[src/rtl/traffic_seq_ctrl_if.sv]
// Register file write bus between the phase sequencer and the master register file,
// plus the serial transmitter busy flag that paces lamp-update frames.
interface traffic_seq_ctrl_if;
    logic [7:0] rf_addr;
    logic       rf_wen;
    logic [7:0] rf_data;
    logic       tx_busy;

    modport master (
        output rf_addr,
        output rf_wen,
        output rf_data,
        input  tx_busy
    );

    modport slave (
        input  rf_addr,
        input  rf_wen,
        input  rf_data,
        output tx_busy
    );
endinterface

[src/rtl/traffic_seq_ctrl.sv]
// Phase sequencer: walks the NS/EW light schedule and sends one lamp-update frame per light
// through the register file write bus. Define TRAFFIC_ALL_RED_EN for all-red clearance phases.
module traffic_seq_ctrl #(
    parameter logic [15:0] GREEN_CYC  = 16'd40,
    parameter logic [15:0] YELLOW_CYC = 16'd8,
    parameter logic [15:0] ALLRED_CYC = 16'd4,
    parameter logic [1:0]  LIGHT_NS   = 2'd0,
    parameter logic [1:0]  LIGHT_EW   = 2'd1
) (
    input  logic               clk,
    input  logic               n_rst,
    input  logic               enable,
    traffic_seq_ctrl_if.master bus,
    output logic [2:0]         phase,
    output logic               phase_start,
    output logic               active
);

    localparam logic [2:0] LampR = 3'b100;
    localparam logic [2:0] LampY = 3'b010;
    localparam logic [2:0] LampG = 3'b001;

    localparam logic [7:0] AddrGo   = 8'h00;
    localparam logic [7:0] AddrCmd  = 8'h01;
    localparam logic [7:0] AddrDest = 8'h02;
    localparam logic [7:0] AddrLamp = 8'h03;

`ifdef TRAFFIC_ALL_RED_EN
    localparam logic [2:0] LastPhase = 3'd5;
`else
    localparam logic [2:0] LastPhase = 3'd3;
    logic unused_allred;
    assign unused_allred = ^ALLRED_CYC;
`endif

    typedef enum logic [2:0] {
        StIdle,
        StWCmd,
        StWAddr,
        StWData,
        StWGo,
        StWClr,
        StWaitTx,
        StHold
    } state_e;

    state_e      state_q;
    logic        light_ew_q;
    logic        tx_min_done_q;
    logic [15:0] hold_cnt_q;
    logic [2:0]  phase_q;
    logic        phase_start_q;
    logic        active_q;
    logic [7:0]  rf_addr_q;
    logic        rf_wen_q;
    logic [7:0]  rf_data_q;

    logic [1:0]  cur_light;
    logic [2:0]  next_phase;

    function automatic logic [2:0] lamp_of(input logic [2:0] ph, input logic ew);
        logic [2:0] lamp;
`ifdef TRAFFIC_ALL_RED_EN
        case (ph)
            3'd0:    lamp = ew ? LampR : LampG;
            3'd1:    lamp = ew ? LampR : LampY;
            3'd3:    lamp = ew ? LampG : LampR;
            3'd4:    lamp = ew ? LampY : LampR;
            default: lamp = LampR;
        endcase
`else
        case (ph)
            3'd0:    lamp = ew ? LampR : LampG;
            3'd1:    lamp = ew ? LampR : LampY;
            3'd2:    lamp = ew ? LampG : LampR;
            default: lamp = ew ? LampY : LampR;
        endcase
`endif
        return lamp;
    endfunction

    // Returns the hold length minus one; a programmed length of 0 is treated as 1.
    function automatic logic [15:0] hold_len_m1(input logic [2:0] ph);
        logic [15:0] len;
`ifdef TRAFFIC_ALL_RED_EN
        case (ph)
            3'd0, 3'd3: len = GREEN_CYC;
            3'd1, 3'd4: len = YELLOW_CYC;
            default:    len = ALLRED_CYC;
        endcase
`else
        case (ph)
            3'd0, 3'd2: len = GREEN_CYC;
            default:    len = YELLOW_CYC;
        endcase
`endif
        return (len == 16'd0) ? 16'd0 : len - 16'd1;
    endfunction

    assign cur_light  = light_ew_q ? LIGHT_EW : LIGHT_NS;
    assign next_phase = (phase_q == LastPhase) ? 3'd0 : phase_q + 3'd1;

    always_ff @(posedge clk or negedge n_rst) begin
        if (!n_rst) begin
            state_q       <= StIdle;
            light_ew_q    <= 1'b0;
            tx_min_done_q <= 1'b0;
            hold_cnt_q    <= 16'd0;
            phase_q       <= 3'd0;
            phase_start_q <= 1'b0;
            active_q      <= 1'b0;
            rf_addr_q     <= 8'h00;
            rf_wen_q      <= 1'b0;
            rf_data_q     <= 8'h00;
        end else begin
            // Outputs are registered with the state they belong to; idle values by default.
            rf_addr_q     <= 8'h00;
            rf_wen_q      <= 1'b0;
            rf_data_q     <= 8'h00;
            phase_start_q <= 1'b0;
            case (state_q)
                StIdle: begin
                    if (enable) begin
                        state_q    <= StWCmd;
                        light_ew_q <= 1'b0;
                        active_q   <= 1'b1;
                        rf_wen_q   <= 1'b1;
                        rf_addr_q  <= AddrCmd;
                        rf_data_q  <= 8'h01;
                    end
                end
                StWCmd: begin
                    state_q   <= StWAddr;
                    rf_wen_q  <= 1'b1;
                    rf_addr_q <= AddrDest;
                    rf_data_q <= {6'b0, cur_light};
                end
                StWAddr: begin
                    state_q   <= StWData;
                    rf_wen_q  <= 1'b1;
                    rf_addr_q <= AddrLamp;
                    rf_data_q <= {5'b0, lamp_of(phase_q, light_ew_q)};
                end
                StWData: begin
                    state_q   <= StWGo;
                    rf_wen_q  <= 1'b1;
                    rf_addr_q <= AddrGo;
                    rf_data_q <= 8'h01;
                end
                StWGo: begin
                    // Clearing the go register re-arms the transmitter start edge detector.
                    state_q   <= StWClr;
                    rf_wen_q  <= 1'b1;
                    rf_addr_q <= AddrGo;
                    rf_data_q <= 8'h00;
                end
                StWClr: begin
                    state_q       <= StWaitTx;
                    tx_min_done_q <= 1'b0;
                end
                StWaitTx: begin
                    // Two-cycle floor covers the transmitter's latency in raising tx_busy.
                    if (tx_min_done_q && !bus.tx_busy) begin
                        if (!light_ew_q) begin
                            state_q    <= StWCmd;
                            light_ew_q <= 1'b1;
                            rf_wen_q   <= 1'b1;
                            rf_addr_q  <= AddrCmd;
                            rf_data_q  <= 8'h01;
                        end else begin
                            state_q       <= StHold;
                            hold_cnt_q    <= hold_len_m1(phase_q);
                            phase_start_q <= 1'b1;
                        end
                    end else begin
                        tx_min_done_q <= 1'b1;
                    end
                end
                StHold: begin
                    if (hold_cnt_q == 16'd0) begin
                        phase_q <= next_phase;
                        if (enable) begin
                            state_q    <= StWCmd;
                            light_ew_q <= 1'b0;
                            rf_wen_q   <= 1'b1;
                            rf_addr_q  <= AddrCmd;
                            rf_data_q  <= 8'h01;
                        end else begin
                            state_q  <= StIdle;
                            active_q <= 1'b0;
                        end
                    end else begin
                        hold_cnt_q <= hold_cnt_q - 16'd1;
                    end
                end
                default: begin
                    state_q  <= StIdle;
                    active_q <= 1'b0;
                end
            endcase
        end
    end

    assign bus.rf_addr = rf_addr_q;
    assign bus.rf_wen  = rf_wen_q;
    assign bus.rf_data = rf_data_q;
    assign phase       = phase_q;
    assign phase_start = phase_start_q;
    assign active      = active_q;

endmodule

[src/flat_wrapper.sv]
// flat-port wrapper written by rule: the top's interface ports become plain ports
module traffic_seq_ctrl_flat 
#(
    parameter logic [15:0] GREEN_CYC  = 16'd40,
    parameter logic [15:0] YELLOW_CYC = 16'd8,
    parameter logic [15:0] ALLRED_CYC = 16'd4,
    parameter logic [1:0]  LIGHT_NS   = 2'd0,
    parameter logic [1:0]  LIGHT_EW   = 2'd1
)
  (clk, n_rst, enable, phase, phase_start, active, bus_rf_addr, bus_rf_wen, bus_rf_data, bus_tx_busy);
  traffic_seq_ctrl_if bus_i ();
  input  logic clk;
  input  logic n_rst;
  input  logic enable;
  output logic [2:0] phase;
  output logic phase_start;
  output logic active;
  output wire logic [$bits(bus_i.rf_addr)-1:0] bus_rf_addr;
  output wire logic [$bits(bus_i.rf_wen)-1:0] bus_rf_wen;
  output wire logic [$bits(bus_i.rf_data)-1:0] bus_rf_data;
  input wire logic [$bits(bus_i.tx_busy)-1:0] bus_tx_busy;
  assign bus_rf_addr = bus_i.rf_addr;
  assign bus_rf_wen = bus_i.rf_wen;
  assign bus_rf_data = bus_i.rf_data;
  assign bus_i.tx_busy = bus_tx_busy;
  traffic_seq_ctrl #(.GREEN_CYC(GREEN_CYC), .YELLOW_CYC(YELLOW_CYC), .ALLRED_CYC(ALLRED_CYC), .LIGHT_NS(LIGHT_NS), .LIGHT_EW(LIGHT_EW)) u_core (.clk(clk), .n_rst(n_rst), .enable(enable), .bus(bus_i), .phase(phase), .phase_start(phase_start), .active(active));
endmodule
[config.mk]
export PLATFORM = ihp-sg13g2
export DESIGN_NAME = traffic_seq_ctrl_flat
export DESIGN_NICKNAME = d
export VERILOG_FILES = /design/src/rtl/traffic_seq_ctrl_if.sv /design/src/rtl/traffic_seq_ctrl.sv /design/src/flat_wrapper.sv
export SDC_FILE = /design/constraint.sdc
export NUM_CORES = 1
export LEC_CHECK = 0
export BUFFER_PORTS_ARGS = -buffer_cell sg13g2_buf_2
export CAP_MARGIN = 15
export CORE_MARGIN = 20
export CORE_UTILIZATION = 45
export CTS_BUF_LIST = sg13g2_buf_2
export CTS_CLUSTER_SIZE = 5
export DETAILED_ROUTE_END_ITERATION = 8
export PLACE_DENSITY = 0.64
export SYNTH_ARGS = -nofsm -noshare
export SYNTH_HDL_FRONTEND = slang
export SYNTH_SLANG_ARGS = --single-unit
[constraint.sdc]
create_clock -name clk -period 2.8 [get_ports clk]
set_input_delay 0.56 -clock clk [delete_from_list [all_inputs] [get_ports clk]]
set_output_delay 0.56 -clock clk [all_outputs]
set_load 0.02 [all_outputs]
==> results of run 1 <==
worst min-delay path by stage:
stage,cells after the start,to,from
2_1_floorplan,2,u_core.hold_cnt_q[15],u_core.hold_cnt_q[15]
3_5_place_dp,2,u_core.hold_cnt_q[6],u_core.hold_cnt_q[6]
3_3_place_gp,2,u_core.hold_cnt_q[6],u_core.hold_cnt_q[6]
6_report,2,u_core.hold_cnt_q[15],u_core.hold_cnt_q[15]
4_1_cts,2,u_core.hold_cnt_q[15],u_core.hold_cnt_q[15]
5_1_grt,2,u_core.hold_cnt_q[15],u_core.hold_cnt_q[15]
power by group:
| part | switching (mW) | total (mW) | internal (mW) |
|---|---|---|---|
| clock | 0.0945 | 0.157 | 0.0627 |
| combinational | 0.281 | 0.440 | 0.159 |
| sequential | 0.0671 | 0.835 | 0.768 |
per-layer routing:
metal / part of all wire / track usage / wire [um]
Metal5: 0 / 0 / 0
Metal4: 0.018 / 0 / 99
Metal3: 0.47 / 0.0859 / 2570
Metal2: 0.51 / 0.124 / 2840
critical path: stages (launching register included):
cell and delay, ns:
dfrbpq_1 0.26, nand2_1 0.18, nor2_1 0.29, o21ai_1 0.29
nor3_1 0.19, mux2_1 0.14
cells by family after synthesis:
logic type | Yosys count | synth area share
buffers and inverters | 29 | 0.0625
DFF | 32 | 0.491
and+or+nand+nor | 79 | 0.224
AOI/OAI and AO/OA | 60 | 0.191
other | 1 | 0.00227
muxes | 2 | 0.0114
xor gates and xnor gates | 4 | 0.0182
final cells by class:
class                   instances  area share
flip-flops and latches         32       0.457
repair buffers                 29      0.0688
multi-input cells             145       0.414
tie cells                      11      0.0233
clock buffers                   9      0.0238
inverters                       8      0.0127
Yosys cell counts, types with 3 or more instances:
library cell  count  share of area
o21ai_1          31          0.088
nand3_1           6          0.017
nand2b_1          4          0.011
a21oi_1          10          0.028
nor4_1            3          0.010
dfrbpq_1         32           0.49
and3_1            4          0.016
nor2_1           19          0.043
nor3_1           14          0.040
a22oi_1           4          0.014
or2_1             3         0.0085
inv_1             8          0.014
nand2_1          13          0.030
nand4_1           4          0.014
buf_1            19          0.043
a21o_1           13          0.052
registers in the layout (all words and copies together), names as in the netlist:
name	count
u_core.hold_cnt_q	16
u_core.bus.rf_data	3
u_core.phase	3
u_core.state_q	3
u_core.bus.rf_addr	2
u_core.active	1
u_core.bus.rf_wen	1
u_core.light_ew_q	1
u_core.phase_start	1
u_core.tx_min_done_q	1
per-stage QoR:
stage	total power [mW]	setup slack [ns]	hold slack, ns	area [sq um]
2_1_floorplan	1.16	1.43	0.266	3270
3_3_place_gp	1.27	1.27	0.288	3350
3_5_place_dp	1.28	1.23	0.296	3350
4_1_cts	1.44	1.35	0.308	3430
5_1_grt	1.52	1.24	0.317	3430
6_report	1.43	1.33	0.306	3430
==> reports/results.ini, run 1 <==
[worst_setup_path]
start_kind=flip-flop
rr_startpoint=u_core.state_q[2]
critical_path.max_fanout=8
crit_type=reg -> reg
critical_path.startpoint=u_core.state_q[2]
reg2reg_depth=5
arrival_ns=1.60
r2r_end=u_core.hold_cnt_q[8]
crit_path_end=u_core.hold_cnt_q[8]
r2r_slack_ns=1.33
worstPathRequired_ns=2.93
cp-end-kind=flip-flop

[floorplanning]
die_y_um=124
die_w_um=124
fp-row-count=21
tap_cells=0
pin_count=26
start_util=0.479
core_region_area_sq_um=6670
die-area_sq_um=15400

[finish]
nFillCells=405
regArea_sq_um=1570
antenna_cells=0
drive_above_1_share=0.111
layout_commonest_cell=dfrbpq_1
layout.nets=240
utilization=0.514
multi_input_area_sq_um=1420
most-common-layout-cells=dfrbpq_1 (32), o21ai_1 (31), buf_2 (23)
fin_cells=234
area_growth_pct=7.33

[outcome]
status=complete, no violations

[logic_synthesis]
syn-cell-area_sq_um=3190
ys_warn_count=1
synth_flop_cell=dfrbpq_1
avgSynthCellArea_sq_um=15.4
yosysSeqAreaShare=0.491
netlist_instances=207
synth_cell_types=30
postSynthRegisterBits=32

[clocking]
cts.sinks=32
cts_resized=0
cts_tree=done
cts_root_buf=buf_2
cts_max_level=3
post-cts-setup-buffer-count=0
ctsLongestPathBuffers=2
cts_hold_repair.buffers=0
clock_latency_ns=0.24
clkSlewWorstSetupHoldPaths_ns=0.05
cts_buffers=9

[timing]
drv_fanout=0
min_period_ns=1.47
setup-tns-final_ns=0
finalHoldViolCount=0
max_freq_ghz=0.680
maxSlewHeadroom=0.853
skew_ns=0.00445
drv_slew=0
setup_viol=0
rsz0062_at_grt=no
worst_slew_pin_slew_ns=0.368
finalCritPeriodShare=0.526

[drt]
wl_per_cell_um=23.6
firstDrtPassIters=4
routed_wl_mm=5.51
drc_errors=0
vias=1510
vias_per_cell=6.45
ant_nets=0
drtIter0Drc=70

[global_routing]
grt_usage=0.0513
antenna_found_initial=0
grt_pass1_wl_mm=8.78
grt_pass1_vias=1460
grt_max_degree=9
overflow=0

[power_and_ir_drop]
powerDensity_nw_per_um2=418
ir_drop_mv=2.51
p_leak_nw=213

[hold_path]
min_path_type=reg -> reg

[place]
dp.cells=225
post-dp-hpwl_mm=4.25
gp_congestion=0.496
io_buffers=14

[job]
drv.max_cap_violation_count=0

Power figures use the tool's default switching activity.
==> run 2, diff against run 1 <==
Settings changed: ABC_AREA from default to 1, PLACE_DENSITY 0.64 to 0.67.
Clock period 2.8 ns to 1.3 ns, I/O delays scaled along.
==> run 2 against run 1 <==
Compared with the run above:
- clock-buffer cell count is 7 higher
- area after synthesis shrank 1.9%
- global-route usage rose by 0.48 points
- fmax up 16%
- flip-flop and latch count stayed put
- synthesized cell count grew 5.8%
- largest cell class unchanged
==> reports/results.ini, run 2 <==
[timing]
finalCritPeriodShare=0.972  ; +0.447
max_freq_ghz=0.791  ; +16%
rsz0062_at_grt=yes
min_period_ns=1.26  ; -0.208 ns
drv_fanout=0  ; unchanged
setup-tns-final_ns=0  ; unchanged
finalHoldViolCount=0  ; unchanged
worst_slew_pin_slew_ns=0.234  ; -0.134 ns
holdWs_ns=0.233  ; -0.0721 ns
skew_ns=0.0114  ; +0.00693 ns
drv_slew=0  ; unchanged
maxSlewHeadroom=0.907  ; +0.0534
setup_viol=0  ; unchanged

[place]
place_area_sq_um=3440  ; +2.7%
dp.cells=253  ; +12%
io_buffers=14  ; unchanged
gp_congestion=0.528  ; +6.4%
post-dp-hpwl_mm=4.18  ; -1.7%

[worst_setup_path]
r2r_slack_ns=0.04  ; -1.29 ns
reg2reg_depth=10  ; +5
critical_path.max_fanout=8  ; unchanged
r2r_end=u_core.hold_cnt_q[4]
start_kind=flip-flop
worstPathRequired_ns=1.41  ; -1.52 ns
cp-end-kind=flip-flop
crit_type=reg -> reg
rr_startpoint=u_core.hold_cnt_q[4]
arrival_ns=1.37  ; -0.23 ns

[floorplanning]
start_util=0.475  ; -0.00355
pin_count=26  ; unchanged
tap_cells=0  ; unchanged
die_y_um=123  ; -0.64%
die-area_sq_um=15200  ; -1.3%
core_region_area_sq_um=6590  ; -1.1%
fp-row-count=21  ; unchanged
die_w_um=123  ; -0.64%

[global_routing]
antenna_found_initial=0  ; unchanged
grt_usage=0.0561  ; +0.00480
grt_pass1_wl_mm=9.48  ; +8.0%
overflow=0  ; unchanged
grt_pass1_vias=1612  ; +10%
grt_max_degree=9  ; unchanged

[finish]
drive_above_1_share=0.269  ; +0.158
regArea_sq_um=1570  ; +0.46%
antenna_cells=0  ; unchanged
fin_area_sq_um=3750  ; +9.5%
most-common-layout-cells=buf_2 (35), nand2_1 (30), dfrbpq_1 (28)
multi_input_area_sq_um=1380  ; -3.1%
area_growth_pct=19.7
layout_commonest_cell=buf_2
layout.nets=278  ; +16%
fin_cells=279  ; +19%
regMostFlops=u_core.hold_cnt_q
largest_register_ff_count=16  ; unchanged
nFillCells=391  ; -3.5%

[power_and_ir_drop]
swShare=0.158  ; -0.151
seqPwrFrac=0.708  ; +0.125
ir_drop_mv=4.72  ; +88%
p_total_mw=1.83  ; +27%
power.share.clock=0.261  ; +0.151
internal_power_mw=1.54  ; +55%
p_comb_frac=0.031  ; -0.276
powerDensity_nw_per_um2=487  ; +16%
p_leak_nw=192  ; -9.7%
power.switching_uw=288  ; -35%

[logic_synthesis]
yosysSeqAreaShare=0.500  ; +0.00937
ys_warn_count=1  ; unchanged
synth_area_leader_cell=dfrbpq_1
netlist_instances=219  ; +5.8%
postSynthRegisterBits=32  ; unchanged
synth_common_cells=nand2_1 (36), dfrbpq_1 (32), inv_1 (28)
synth_top_area_share=0.500  ; +0.00937
syn-cell-area_sq_um=3130  ; -1.9%
avgSynthCellArea_sq_um=14.3  ; -7.3%
synth_cell_types=24  ; -20%
synthTopCellsByArea=dfrbpq_1 (50%), nand2_1 (8.3%), o21ai_1 (6.1%)
synth_flop_cell=dfrbpq_1
yosysMostFrequentCell=nand2_1

[job]
drv.max_cap_violation_count=0  ; unchanged

[drt]
drtIter0Drc=74  ; +5.7%
vias=1535  ; +1.7%
firstDrtPassIters=4  ; unchanged
ant_nets=0  ; unchanged
metal4_length_um=108  ; +9.1%
wl_per_cell_um=21.1  ; -11%
drc_errors=0  ; unchanged
drt-metal2-wl_mm=3.09  ; +8.9%
vias_per_cell=5.50  ; -15%
routed_wl_mm=5.88  ; +6.6%
metal3_length_mm=2.68  ; +4.0%

[clocking]
ctsLongestPathBuffers=2  ; unchanged
cts_root_buf=buf_2
cts_buffers=9  ; unchanged
cts_max_level=3  ; unchanged
cts.sinks=32  ; unchanged
clkSlewWorstSetupHoldPaths_ns=0.06  ; about the same
cts_tree=done
clock_latency_ns=0.25  ; about the same

[hold_path]
min_path_type=in -> async

[outcome]
status=complete, no violations

## run 2: changes by cell type after synthesis, sizes merged, moves of 6 or more
cell   previous run  this run
nand2            14        44
nand3             6        14
a21o             13         0
o21ai            31        21
buf              21        13
nor3             14         8
inv               8        28
## run 2: per-stage QoR
| step | utilization | setup slack [ns] |
|---|---|---|
| after floorplan | - | -0.0816 |
| after global placement | 0.521 | 0.00360 |
| after detailed placement | 0.521 | -0.0149 |
| after CTS | 0.549 | 0.00186 |
| after global routing | 0.569 | -0.0832 |
| final | 0.569 | 0.0362 |
## run 2: worst max path at each step
stage	startpoint	to	slack (ns)	depth (start not counted)
finish	u_core.hold_cnt_q[4]	u_core.hold_cnt_q[4]	0.04	10
CTS	u_core.hold_cnt_q[1]	u_core.hold_cnt_q[10]	0.002	9
detailed placement	u_core.hold_cnt_q[1]	u_core.hold_cnt_q[0]	-0.01	9
global placement	u_core.state_q[2]	u_core.hold_cnt_q[14]	0.004	9
global route	u_core.hold_cnt_q[3]	u_core.hold_cnt_q[4]	-0.08	10
floorplan	u_core.hold_cnt_q[1]	u_core.hold_cnt_q[9]	-0.08	10
## run 2: per-layer routing
metal   vias up  track usage  share of wire
Metal5        -            0              0
Metal4        0            0          0.018
Metal3       26       0.0894           0.46
Metal2      676        0.141           0.53
Metal1      833            -              -
## run 2: kinds of logic (layout without fill, tap and decap cells)
family,count (synthesis),in the layout,synth area share
simple gates,108,108,0.293
flops,32,32,0.500
buf+inv,41,91,0.0840
xor+xnor,5,5,0.0232
other cells,1,11,0.00232
compound gates,32,32,0.0973
## run 2: repair_timing
action,CTS,global route
setup buffers,2,8
hold buffers,0,0
pin swaps,0,6
endpoints found under the setup margin,10,26
gates resized for setup,3,24
hold endpoints to repair,0,0
## run 2: worst max-delay path: stages (launching register included)
cell and delay, ns:
dfrbpq_2 0.19, inv_1 0.04, nand4_1 0.17, nor3_2 0.11
nand3_1 0.17, nor2_2 0.11, nand2_2 0.08, nand2_2 0.08
buf_8 0.10, nand2_2 0.04, o21ai_1 0.04
## run 2: power groups by stage
| stage | sequential (mW) | combinational [mW] | clock (mW) |
|---|---|---|---|
| floorplan | 1.31 | 0.0342 | 0 |
| detailed placement | 1.31 | 0.0524 | 0 |
| global route | 1.29 | 0.0638 | 0.535 |
| CTS | 1.29 | 0.0533 | 0.488 |
| global placement | 1.31 | 0.0525 | 0 |
| finish | 1.29 | 0.0563 | 0.477 |
## run 2: layout make-up
cell class / instances / area share
Clock buffer: 16 / 0.0387
Inverter: 28 / 0.0430
Sequential cell: 32 / 0.420
Multi-Input combinational cell: 145 / 0.367
Tie cell: 11 / 0.0213
Timing Repair Buffer: 47 / 0.111
==> run 3, diff against run 2 <==
Settings changed: CORE_UTILIZATION 45 to 53, PLACE_DENSITY 0.67 to 0.77, SKIP_CTS_REPAIR_TIMING from default to 1.
Clock period 1.3 ns to 1.1 ns, I/O delays scaled along.
==> run 3 against run 2 <==
Compared with the run above:
- the run now ends with setup timing unresolved
- global-route usage grew 0.41 points
- final cell count grew 7.9%
- sequential share of layout area shrank 1.3 points
- routed wire length shrank 4.2%
- worst hold slack lost 0.021 ns
- critical path depth grew 1
- clock skew grew 0.0045 ns
- worst setup slack lost 0.23 ns
- first-iteration DRC count shrank 23%
- sequential power grew 19%
- clock-buffer cell count is the same
- total power grew 18%
- critical path type unchanged
==> reports/results.ini, run 3 (synthesis gave the netlist of run 2 again) <==
[outcome]
status=finished, violations left
violations=setup timing

[floorplanning]
pin_count=26  ; unchanged
start_util=0.572  ; +0.0963
tap_cells=0  ; unchanged
die_y_um=117  ; -5.3%
die-area_sq_um=13700  ; -10%
fp-row-count=19  ; -9.5%
core_region_area_sq_um=5480  ; -17%
die_w_um=117  ; -5.3%

[finish]
fin_cells=301  ; +7.9%
fin_area_sq_um=3860  ; +2.9%
most-common-layout-cells=buf_1 (48), buf_2 (34), nand2_1 (33)
largest_register_ff_count=16  ; unchanged
layout_commonest_cell=buf_1
drive_above_1_share=0.193  ; -0.0761
layout.nets=300  ; +7.9%
antenna_cells=0  ; unchanged
area_growth_pct=23.2
regMostFlops=u_core.hold_cnt_q
nFillCells=281  ; -28%

[timing]
finalCritPeriodShare=1.18  ; +0.207
setup_viol=25  ; +25
rsz0062_at_grt=yes
skew_ns=0.0159  ; +0.00455 ns
worst_slew_pin_slew_ns=0.230  ; -0.00424 ns
drv_slew=0  ; unchanged
setup_slack_ns=-0.197  ; -0.233 ns
drv_fanout=0  ; unchanged
max_freq_ghz=0.771  ; -2.6%
holdWs_ns=0.213  ; -0.0207 ns
setup-tns-final_ns=-3.64  ; -3.64 ns
maxSlewHeadroom=0.908  ; +0.00169
min_period_ns=1.30  ; +0.0335 ns
finalHoldViolCount=0  ; unchanged

[place]
dp_slack_ns=-0.178  ; -0.163 ns
place_area_sq_um=3650  ; +6.1%
gp_congestion=0.493  ; -6.6%
post-dp-hpwl_mm=4.25  ; +1.6%
dp.cells=282  ; +11%
io_buffers=14  ; unchanged

[worst_setup_path]
worstPathCellList=nor2_2, nand4_1, buf_2, nor3_2, nand3_1, nor2_2, nand2_2, nand2_2, buf_8, nand2_2, o21ai_1
cp-end-kind=flip-flop
crit_type=reg -> reg
crit_top_cell=nand2_2
slowest_delay_ns=0.19  ; about the same
critical_path.max_fanout=8  ; unchanged
worstPathRequired_ns=1.22  ; -0.19 ns
start_kind=flip-flop
critPathSlowestCell=dfrbpq_2
arrival_ns=1.41  ; +0.04 ns
reg2reg_depth=11  ; +1

[global_routing]
overflow=0  ; unchanged
grt_usage=0.0602  ; +0.00406
grt_pass1_vias=1608  ; -0.25%
antenna_found_initial=0  ; unchanged
grt_max_degree=9  ; unchanged
grt_pass1_wl_mm=9.08  ; -4.3%

[drt]
routed_wl_mm=5.63  ; -4.2%
firstDrtPassIters=4  ; unchanged
ant_nets=0  ; unchanged
vias=1574  ; +2.5%
drc_errors=0  ; unchanged
drtIter0Drc=57  ; -23%
wl_per_cell_um=18.7  ; -11%
vias_per_cell=5.23  ; -5.0%

[clocking]
ctsLongestPathBuffers=2  ; unchanged
cts_tree=done
cts.sinks=32  ; unchanged
cts_root_buf=buf_2
cts_max_level=3  ; unchanged
clock_latency_ns=0.25  ; about the same
cts_buffers=9  ; unchanged
clkSlewWorstSetupHoldPaths_ns=0.07  ; about the same

[hold_path]
min_path_type=in -> async

[job]
drv.max_cap_violation_count=0  ; unchanged

[power_and_ir_drop]
powerDensity_nw_per_um2=559  ; +15%
p_leak_nw=120  ; -38%
ir_drop_mv=15.6  ; +230%

[run 3: cell types whose count changed in the layout (fill, tap and decap cells not counted), sizes merged]
cell	previous run	this run
buf	63	85
[run 3: path summary, 6_finish.rpt]
kind | startpoint | to | slack [ns]
worst min register to register | u_core.hold_cnt_q[15] | u_core.hold_cnt_q[15] | 0.29
worst max register to register | u_core.hold_cnt_q[1] | u_core.hold_cnt_q[4] | -0.20
worst max-delay path | u_core.hold_cnt_q[1] | u_core.hold_cnt_q[4] | -0.20
worst min-delay path | n_rst | u_core.hold_cnt_q[14] | 0.21
max in group asynchronous | n_rst | u_core.state_q[2] | 0.58
min in group clk | enable | u_core.active | 0.22
[run 3: layer usage]
layer | share of wire | track usage | wire length (um) | up-vias
Metal4 | 0.015 | 0 | 84 | 0
Metal3 | 0.47 | 0.0991 | 2650 | 19
Metal2 | 0.51 | 0.148 | 2900 | 678
Metal5 | 0 | 0 | 0 | -
Metal1 | - | - | - | 877
[run 3: cell type report]
cell class | count | area, sq um | share of cell area
repair buffers | 69 | 573 | 0.149
tie cells | 11 | 79.8 | 0.0207
inverters | 28 | 158 | 0.0409
clock buffers | 16 | 145 | 0.0376
multi-input cells | 145 | 1330 | 0.345
flip-flops and latches | 32 | 1570 | 0.407
[run 3: critical path: cells and delay by family (launching register included)]
| kind | cells | cell delay (ns) |
|---|---|---|
| flops | 1 | 0.19 |
| simple gates | 8 | 0.72 |
| buf+inv | 2 | 0.22 |
| compound gates | 1 | 0.04 |
[run 3: per-stage QoR]
step                      utilization  power [mW]
after floorplan                     -        1.59
after global placement          0.665        1.61
after detailed placement        0.665        1.61
after CTS                       0.692        2.17
after global routing            0.704        2.23
final                           0.704        2.16
[run 3: power breakdown]
group | internal (mW) | switching, mW
registers | 1.52 | 0.00798
logic | 0.0177 | 0.0490
clock network | 0.281 | 0.282
